**config.mk**
```make
export PLATFORM = asap7
export DESIGN_NAME = vga_timing_gen
export DESIGN_NICKNAME = d
export VERILOG_FILES = /design/src/rtl/vga_timing_gen.sv
export SDC_FILE = /design/constraint.sdc
export NUM_CORES = 1
export LEC_CHECK = 0
export BUFFER_PORTS_ARGS = -buffer_cell BUFx2_ASAP7_75t_R
export CAP_MARGIN = 20
export CORE_MARGIN = 2
export CORE_UTILIZATION = 30
export CORNER = BC
export DETAILED_ROUTE_END_ITERATION = 7
export HOLD_SLACK_MARGIN = 2.0
export PLACE_DENSITY_LB_ADDON = 0.15
export SYNTH_ARGS = -nofsm -noshare
export SYNTH_HDL_FRONTEND = slang
export SYNTH_SLANG_ARGS = --single-unit
```
**constraint.sdc**
```tcl
# times in ps, capacitances in fF
create_clock -name iCLK -period 525 [get_ports iCLK]
set_clock_uncertainty 20 [all_clocks]
set_input_delay 78.75 -clock iCLK [delete_from_list [all_inputs] [get_ports iCLK]]
set_output_delay 78.75 -clock iCLK [all_outputs]
set_load 5 [all_outputs]
```
**src/rtl/vga_timing_gen.sv**
```systemverilog
// 640x480@60 raster timing generator: publishes the next pixel coordinate to the
// frame-buffer side and realigns the returned RGB with sync/blank for the DAC.
module vga_timing_gen #(
  parameter int H_ACTIVE = 640,
  parameter int H_FP     = 16,
  parameter int H_SYNC   = 96,
  parameter int H_BP     = 48,
  parameter int V_ACTIVE = 480,
  parameter int V_FP     = 10,
  parameter int V_SYNC   = 2,
  parameter int V_BP     = 33,
  parameter int DATA_LAT = 2,
  parameter int RGB_W    = 10
) (
  input  logic             iCLK,
  input  logic             iRST,
  input  logic [3:0]       iCursor_RGB_EN,
  input  logic [RGB_W-1:0] iRed,
  input  logic [RGB_W-1:0] iGreen,
  input  logic [RGB_W-1:0] iBlue,
  output logic [9:0]       oCoord_X,
  output logic [9:0]       oCoord_Y,
  output logic             oRequest,
  output logic             oVBlank,
  output logic             oFrame_Start,
  output logic [RGB_W-1:0] oVGA_R,
  output logic [RGB_W-1:0] oVGA_G,
  output logic [RGB_W-1:0] oVGA_B,
  output logic             oVGA_H_SYNC,
  output logic             oVGA_V_SYNC,
  output logic             oVGA_BLANK,
  output logic             oVGA_SYNC
);

  localparam int H_TOTAL = H_ACTIVE + H_FP + H_SYNC + H_BP;
  localparam int V_TOTAL = V_ACTIVE + V_FP + V_SYNC + V_BP;

  localparam logic [9:0] H_ACT_L   = 10'(H_ACTIVE);
  localparam logic [9:0] H_LAST    = 10'(H_TOTAL - 1);
  localparam logic [9:0] HS_START  = 10'(H_ACTIVE + H_FP);
  localparam logic [9:0] HS_END    = 10'(H_ACTIVE + H_FP + H_SYNC);
  localparam logic [9:0] V_ACT_L   = 10'(V_ACTIVE);
  localparam logic [9:0] V_LAST    = 10'(V_TOTAL - 1);
  localparam logic [9:0] VS_START  = 10'(V_ACTIVE + V_FP);
  localparam logic [9:0] VS_END    = 10'(V_ACTIVE + V_FP + V_SYNC);

  logic [9:0] h_cnt;
  logic [9:0] v_cnt;
  logic       raw_act;
  logic       raw_hs;
  logic       raw_vs;

  logic [DATA_LAT-1:0] act_sr;
  logic [DATA_LAT-1:0] hs_sr;
  logic [DATA_LAT-1:0] vs_sr;

  logic unused_en;
  assign unused_en = iCursor_RGB_EN[3];

  always_ff @(posedge iCLK) begin
    if (iRST) begin
      h_cnt <= '0;
      v_cnt <= '0;
    end else if (h_cnt == H_LAST) begin
      h_cnt <= '0;
      v_cnt <= (v_cnt == V_LAST) ? '0 : v_cnt + 10'd1;
    end else begin
      h_cnt <= h_cnt + 10'd1;
    end
  end

  // oRequest is a one-way strobe with no backpressure: the pixel source must
  // present the matching RGB exactly DATA_LAT clocks after each request.
  always_comb begin
    raw_act      = ~iRST & (h_cnt < H_ACT_L) & (v_cnt < V_ACT_L);
    raw_hs       = ~iRST & (h_cnt >= HS_START) & (h_cnt < HS_END);
    raw_vs       = ~iRST & (v_cnt >= VS_START) & (v_cnt < VS_END);
    oRequest     = raw_act;
    oCoord_X     = raw_act ? h_cnt : '0;
    oCoord_Y     = raw_act ? v_cnt : '0;
    oVBlank      = ~iRST & (v_cnt >= V_ACT_L);
    oFrame_Start = ~iRST & (h_cnt == '0) & (v_cnt == '0);
  end

  // Flags ride a DATA_LAT-deep delay so they meet the returned pixel at capture.
  always_ff @(posedge iCLK) begin
    if (iRST) begin
      act_sr      <= '0;
      hs_sr       <= '0;
      vs_sr       <= '0;
      oVGA_R      <= '0;
      oVGA_G      <= '0;
      oVGA_B      <= '0;
      oVGA_H_SYNC <= 1'b1;
      oVGA_V_SYNC <= 1'b1;
      oVGA_BLANK  <= 1'b0;
    end else begin
      act_sr[0] <= raw_act;
      hs_sr[0]  <= raw_hs;
      vs_sr[0]  <= raw_vs;
      for (int i = 1; i < DATA_LAT; i++) begin
        act_sr[i] <= act_sr[i-1];
        hs_sr[i]  <= hs_sr[i-1];
        vs_sr[i]  <= vs_sr[i-1];
      end
      oVGA_R      <= (act_sr[DATA_LAT-1] & iCursor_RGB_EN[2]) ? iRed   : '0;
      oVGA_G      <= (act_sr[DATA_LAT-1] & iCursor_RGB_EN[1]) ? iGreen : '0;
      oVGA_B      <= (act_sr[DATA_LAT-1] & iCursor_RGB_EN[0]) ? iBlue  : '0;
      oVGA_H_SYNC <= ~hs_sr[DATA_LAT-1];
      oVGA_V_SYNC <= ~vs_sr[DATA_LAT-1];
      oVGA_BLANK  <= act_sr[DATA_LAT-1];
    end
  end

  assign oVGA_SYNC = 1'b0;

endmodule

```
==> summary.txt, run 1 <==
Die
  • Initial core utilization: 31.1%
  • Core box area: approximately 110 sq um
  • Count of boundary I/O pins: 93
  • Width of the die: 14.8 um
  • Core Rows: 39
  • Die extent in y: 14.8 um
  • Die Footprint: 220 sq um

Critical path
  • Crit Path Class: input port to primary output
  • Highest-delay cell along the critical path: OR3x1_ASAP7_75t_R
  • Number of buffers and inverters on the critical path: 3
  • Worst Path Required: between 400 and 500 ps
  • Depth of the worst register-to-register path: 4
  • Top cell by count, worst path: BUFx2_ASAP7_75t_R
  • Delay of the slowest cell on the worst path: ~77 ps
  • Cell family with most CP delay: simple AND/OR/NAND/NOR gates
  • Kind of launch point of the worst setup path: input port
  • Critical Path Fanout Max: 21
  • Cell-by-cell trace of the critical path: BUFx2 -> INVx1 -> NAND2x1 -> OR3x1 -> NOR2x1 -> BUFx2
  • Cell depth of the worst setup path: 6
  • Kind of end point of the critical path: primary output
  • Crit path arrival time: 316 ps

Run
  • Reported max-cap violation count: 0

STA
  • Highest clock rate: between 2 and 2.5 GHz
  • Unrepaired setup endpoints after global routing: false
  • Number of hold violations in the final report: 0
  • Final period utilization: 79.1%
  • Count of pins over their slew limit: 0
  • Transition at the pin with the smallest max-transition slack: 165 ps
  • Smallest setup slack after layout: approximately 110 ps
  • Max-slew headroom at the worst pin: 48.5%
  • Setup tns final: 0 ps
  • Post-route worst hold slack: 12.0 ps
  • Final setup fails: 0
  • Fin crit period: 415 ps

Final layout
  • Number of fill cells: 600
  • Final Core Density: 38.6%
  • Number of diodes added for antenna fixing: 0
  • Layout cell share with drive strength beyond 1: 34.7%
  • Area added between synthesis and finish: 24.1%
  • Footprint of the flip-flops and latches: 17.2 sq um
  • Most common library cell in the layout ignoring fill and taps: BUFx2_ASAP7_75t_R
  • Area used by multi-input combinational logic: 14.0 sq um
  • Commonest cells after routing, fill and taps aside: BUFx2_ASAP7_75t_R, DFFHQNx1_ASAP7_75t_R, INVx1_ASAP7_75t_R, AND3x1_ASAP7_75t_R, NOR2x1_ASAP7_75t_R
  • Post-layout nets: 386

Routing
  • Routed vias: 2440
  • Initial detailed-routing violation count: 84
  • Via-to-Cell Ratio: around 5.6
  • Routed Wire Length: 794 um
  • Remaining DRCs: 0
  • Average detailed-routed wire length per instance: 1.84 um
  • Number of detailed-routing iterations run before antenna repair: 4
  • Antenna violation net count after detailed routing: 0

Worst hold path
  • Worst Hold Path Cells: 1
  • Classification of the worst-slack hold path: register to register

Synthesis
  • Netlist area before placement: between 30 and 40 sq um
  • Fraction of the yosys area taken by sequential cells: 48.8%
  • Post-Synthesis Mean Instance Area: 0.129 sq um
  • Number of distinct library cells after synthesis: 26
  • Syn. warnings: 1
  • Cell type contributing the most total cell area after synthesis: DFFHQNx1_ASAP7_75t_R
  • Number of cells produced by synthesis: approximately 270
  • Flops & latches, synth: 59
  • Largest cells by area after synthesis: DFFHQNx1_ASAP7_75t_R, AND3x1_ASAP7_75t_R, NOR2x1_ASAP7_75t_R, INVx1_ASAP7_75t_R, BUFx2_ASAP7_75t_R
  • Area fraction of the dominant cell type after synthesis: 48.8%

Clock network
  • Buffer count from post-CTS setup fixing: 0
  • CTS tree: built
  • Clock Latency Late Sink: 45 ps
  • Count of H-tree levels built during CTS: 3
  • Total CTS buffers: 9
  • Post-cts sizing count: 0
  • Cell at the root of the clock tree: BUFx4_ASAP7_75t_R
  • Clock sink total: roughly 60
  • Hold Buf Count CTS: 0
  • Clock transition at the register clock pins on the worst setup and hold paths after CTS: about 15 ps
  • Maximum root-to-sink buffer count: 2

Power and ir drop
  • Share of total power in combinational logic: 8.1%
  • Switching Fraction: around a quarter
  • Cell-internal power: 253 uW
  • Worst VDD drop: 2.16 mV
  • Leakage: 25.6 nW
  • Clock network fraction of total power: 38.8%
  • Fraction of power consumed by sequential logic: between 50% and 60%
  • Overall power: 331 uW
  • Power density cells: 7570 nW/um^2
  • Net Sw Power: a little under 80 uW

Placement
  • GP Congestion: 0.495
  • Total half-perimeter wirelength after legalization and detailed placement: 597 um
  • Buffers added on ports: 89
  • Worst slack, placed: 108 ps

GRT
  • Number of global-route vias before repair: 2262
  • Largest net degree at the start of global routing: 32
  • Overflow left after global routing: 0
  • First-pass GRT wire length: 1220 um
  • Overall track demand over capacity in global routing: around 4.3%

Status
  • Run status: finished, final reports clean
==> cells by family after synthesis <==
kind of cell	synth area share (%)
xor+xnor	1.37
simple gates	32.4
other cells	0.124
flops	48.8
compound gates	6.00
buf+inv	11.3
==> cell type report <==
cell class / instances / area share [%]
tie: 2 / 0.200
inverter: 47 / 4.70
tap: 78 / 5.20
clock inverter: 1 / 0.167
clock buffer: 14 / 3.50
multi-input combinational: 142 / 32.0
sequential: 59 / 39.4
timing repair buffer: 89 / 14.8
==> power groups by stage <==
stage                     Clock, mW  Combinational [mW]  Sequential [mW]
final                         0.128              0.0269            0.175
after global routing          0.136              0.0283            0.175
after CTS                     0.131              0.0274            0.175
after detailed placement          0              0.0273            0.181
after global placement            0              0.0273            0.181
after floorplan                   0              0.0200            0.180
==> worst paths after layout <==
kind | startpoint | end | slack [ps]
setup / recovery | iRST | oCoord_X[7] | 110
hold / removal | vs_sr[0] | vs_sr[1] | 12
setup reg to reg | h_cnt[0] | v_cnt[7] | 237
hold reg to reg | vs_sr[0] | vs_sr[1] | 12
==> worst register-to-register path, stage by stage, from the launching register on <==
cell and delay [ps]:
DFFHQNx1_ASAP7_75t_R 56, OR5x1_ASAP7_75t_R 51, OR5x1_ASAP7_75t_R 86, OR5x1_ASAP7_75t_R 58
OAI21x1_ASAP7_75t_R 7
==> per-layer routing <==
layer  share of wire, %  wire, um  track usage (%)  up-vias
M1                    -         -                -     1028
M2                   45       361             10.1     1231
M3                   40       319             6.71      141
M4                  9.4        75             2.30       40
M5                  4.7        37             2.16        0
M6                    0         0                0        0
M7                    0         0                0        -
==> sequential cells by signal, summed over array words and instances (netlist names) <==
name         cells
oVGA_B          10
act_sr           2
oVGA_V_SYNC      1
oVGA_R          10
oVGA_H_SYNC      1
vs_sr            2
oVGA_G          10
hs_sr            2
oVGA_BLANK       1
h_cnt           10
v_cnt           10
==> through the flow <==
stage / cells / instance area, sq um
detailed placement: 417 / 42.1
CTS: 432 / 43.7
floorplan: 275 / 35.3
global placement: 417 / 42.1
global route: 432 / 43.7
finish: 432 / 43.7
==> Yosys cell counts <==
cell / n
XNOR2x2_ASAP7_75t_R: 1
OR5x1_ASAP7_75t_R: 7
BUFx2_ASAP7_75t_R: 22
OR3x1_ASAP7_75t_R: 8
AOI211x1_ASAP7_75t_R: 1
DFFHQNx1_ASAP7_75t_R: 59
AO21x1_ASAP7_75t_R: 1
TIELOx1_ASAP7_75t_R: 1
AND2x2_ASAP7_75t_R: 6
XOR2x2_ASAP7_75t_R: 2
OA21x2_ASAP7_75t_R: 3
OR4x1_ASAP7_75t_R: 5
NAND2x1_ASAP7_75t_R: 6
AND4x1_ASAP7_75t_R: 4
BUFx6f_ASAP7_75t_R: 1
NOR3x1_ASAP7_75t_R: 4
BUFx3_ASAP7_75t_R: 2
OR2x2_ASAP7_75t_R: 7
AND3x1_ASAP7_75t_R: 43
OAI21x1_ASAP7_75t_R: 9
AND5x1_ASAP7_75t_R: 4
AOI22x1_ASAP7_75t_R: 1
NAND3x1_ASAP7_75t_R: 1
NOR2x1_ASAP7_75t_R: 26
AOI21x1_ASAP7_75t_R: 3
INVx1_ASAP7_75t_R: 47
Note: power is estimated with default switching activity, not from simulation.
==> run 2: changes to the inputs <==
Settings changed: ABC_AREA from default to 1.
Clock period 525 ps to 430 ps, I/O delays scaled along.
==> run 2 against run 1 <==
Synthesized cell count up 14%; via count up 5.1%; highest routed layer unchanged; non-clock buffer count unchanged; combinational power up 11%; die area up 6.5%; cell count up 11%; area after synthesis up 8.9%; first-iteration DRC count down 43%; largest power group unchanged; utilization down 0.50 points; sequential cell count unchanged; global-route usage up 0.19 points.
==> summary.txt, run 2 <==
Status
  • Run status: finished, final reports clean

Synthesis
  • Dominant combinational cell family by area after synthesis: simple AND/OR/NAND/NOR gates
  • Post-Synthesis Mean Instance Area: ~0.12 sq um
  • Area fraction of the dominant cell type after synthesis: 44.8%
  • Most frequently used flop master after synthesis: DFFHQNx1_ASAP7_75t_R
  • Syn. warnings: 1
  • Post-synthesis share of cell area spent on and, or, nand and nor gates: roughly 32%
  • Number of distinct library cells after synthesis: 26
  • Cell type contributing the most total cell area after synthesis: DFFHQNx1_ASAP7_75t_R
  • Most numerous cell in the Yosys netlist: INVx1_ASAP7_75t_R
  • Largest cells by area after synthesis: DFFHQNx1_ASAP7_75t_R, AND3x1_ASAP7_75t_R, INVx1_ASAP7_75t_R, AND2x2_ASAP7_75t_R, NOR2x1_ASAP7_75t_R
  • Fraction of the mapped netlist area in adder cells: 0%
  • Number of cells produced by synthesis: 312
  • Compound-cell area share of the yosys netlist: 9.54%
  • Fraction of registers with async set or reset after synthesis: 0%
  • Top cells by instance count after synthesis: INVx1_ASAP7_75t_R, DFFHQNx1_ASAP7_75t_R, AND3x1_ASAP7_75t_R
  • Fraction of the yosys area taken by sequential cells: 44.8%
  • Netlist area before placement: 38.4 sq um
  • Area share of xor/xnor cells in the synthesized design: 2.51%
  • Flops & latches, synth: between 50 and 60

Die
  • Die extent in y: 15.3 um
  • Initial core utilization: 30.9%
  • Die Footprint: 234 sq um
  • Count of boundary I/O pins: 93
  • Width of the die: 15.3 um
  • Core Rows: just over 40
  • Core box area: 124 sq um

Final layout
  • Layout cell share with drive strength beyond 1: a little over a third
  • Footprint of the flip-flops and latches: 17.2 sq um
  • Number of diodes added for antenna fixing: 0
  • Commonest cells after routing, fill and taps aside: BUFx2_ASAP7_75t_R, INVx1_ASAP7_75t_R, DFFHQNx1_ASAP7_75t_R, AND3x1_ASAP7_75t_R, AND2x2_ASAP7_75t_R
  • Most common library cell in the layout ignoring fill and taps: BUFx2_ASAP7_75t_R
  • Area used by multi-input combinational logic: 17.0 sq um
  • Post-layout nets: 431
  • Area added between synthesis and finish: 23.6%
  • Number of fill cells: 667

Worst hold path
  • Hold Path Origin: iRed[6]
  • Classification of the worst-slack hold path: input port to register
  • Endpoint of the worst hold path: oVGA_R[6]
  • Worst Hold Path Cells: 2

Critical path
  • Kind of end point of the critical path: primary output
  • Crit path arrival time: ~250 ps
  • Cell family with most CP delay: simple AND/OR/NAND/NOR gates
  • Critical Path Fanout Max: 20
  • Cell-by-cell trace of the critical path: NOR3x1 -> AO21x1 -> NOR2x1 -> AND2x2 -> BUFx2
  • Highest-delay cell along the critical path: DFFHQNx1_ASAP7_75t_R
  • Delay of the slowest cell on the worst path: between 50 and 60 ps
  • Register-to-register setup slack: 205 ps
  • Worst Path Required: 346 ps
  • Crit Path Class: register to primary output
  • Kind of launch point of the worst setup path: register
  • R2R Path End: v_cnt[8]
  • Critical register-to-register path startpoint: h_cnt[0]
  • Depth of the worst register-to-register path: 6
  • Number of buffers and inverters on the critical path: 1

Routing
  • Routed Wire Length: 856 um
  • Average detailed-routed wire length per instance: between 1.5 and 2 um
  • Via-to-Cell Ratio: roughly 5.3
  • Remaining DRCs: 0
  • Number of detailed-routing iterations run before antenna repair: 3
  • Routed length on M2: 384 um
  • Routed length on M3: approximately 340 um
  • Highest routing layer actually used: M5
  • Routed vias: 2565
  • M4 layer wire length in the routed design: ~90 um
  • Initial detailed-routing violation count: 48
  • Antenna violation net count after detailed routing: 0

GRT
  • First-pass GRT wire length: 1300 um
  • Overflow left after global routing: 0
  • Overall track demand over capacity in global routing: 4.48%
  • Largest net degree at the start of global routing: 32
  • Number of global-route vias before repair: roughly 2500

STA
  • Final period utilization: ~80%
  • Transition at the pin with the smallest max-transition slack: around 160 ps
  • Max-slew headroom at the worst pin: 49.9%
  • Unrepaired setup endpoints after global routing: false
  • Count of pins over their slew limit: 0
  • Smallest setup slack after layout: 95.9 ps
  • Highest clock rate: between 2 and 3 GHz
  • Final setup fails: 0
  • Fin crit period: 334 ps
  • Setup tns final: 0 ps
  • Number of hold violations in the final report: 0

Clock network
  • Clock transition at the register clock pins on the worst setup and hold paths after CTS: 15 ps
  • Cell at the root of the clock tree: BUFx4_ASAP7_75t_R
  • Maximum root-to-sink buffer count: 2
  • Buffer count from post-CTS setup fixing: 0
  • Count of H-tree levels built during CTS: 3
  • Clock sink total: 59
  • CTS tree: built
  • Post-cts sizing count: 0
  • Hold Buf Count CTS: 0
  • Clock Latency Late Sink: about 45 ps
  • Total CTS buffers: 9

Placement
  • Total half-perimeter wirelength after legalization and detailed placement: about 670 um
  • GP Congestion: 0.500
  • Worst slack, placed: 115 ps
  • Buffers added on ports: 89

Power and ir drop
  • Worst VDD drop: 3.91 mV
  • Leakage: around 29 nW
  • Power density cells: between 8000 and 9000 nW/um^2

Run
  • Reported max-cap violation count: 0
==> run 2: worst max path at each step <==
stage	startpoint	to	slack [ps]	cells past startpoint
after global placement	iRST	oCoord_Y[7]	115	5
final	v_cnt[6]	oCoord_X[1]	96	5
after CTS	v_cnt[6]	oCoord_Y[8]	91	5
after detailed placement	iRST	oCoord_Y[8]	115	5
after floorplan	iRST	oCoord_Y[0]	171	5
after global routing	v_cnt[6]	oCoord_X[3]	80	5
==> run 2: kinds of logic (layout without fill, tap and decap cells) <==
family	count (synthesis)	count (layout)
simple gates	129	129
buf+inv	82	167
flops	59	59
compound gates	35	35
xor+xnor	6	6
other cells	1	2
==> run 2: layout make-up <==
type,instances,share of cell area [%]
Clock buffer,12,2.74
Clock inverter,2,0.308
Inverter,64,5.97
Multi-Input combinational cell,170,35.8
Sequential cell,59,36.3
Tap cell,82,5.04
Tie cell,2,0.185
Timing Repair Buffer,89,13.7
==> run 2: report_power, final <==
part | total, mW | internal, mW | switching (mW)
Sequential | 0.212 | 0.210 | 0.00200
Combinational | 0.0299 | 0.0123 | 0.0176
Clock | 0.147 | 0.0736 | 0.0732
==> run 2: stage by stage <==
stage / hold WS (ps) / std cells / total power, mW / cell area, sq um / util (%)
CTS: 6.45 / 480 / 0.394 / 47.4 / 38.1
floorplan: 12.8 / 313 / 0.239 / 38.4 / -
global route: 4.08 / 480 / 0.401 / 47.4 / 38.1
detailed placement: 13.0 / 466 / 0.249 / 46.0 / 37.0
global placement: 13.0 / 466 / 0.249 / 46.0 / 37.0
finish: 8.36 / 480 / 0.389 / 47.4 / 38.1
==> run 2: layer usage <==
layer	track usage [%]	vias up
M5	1.56	0
M3	7.56	132
M6	0	0
M1	-	1121
M4	2.91	35
M7	0	-
M2	10.2	1277
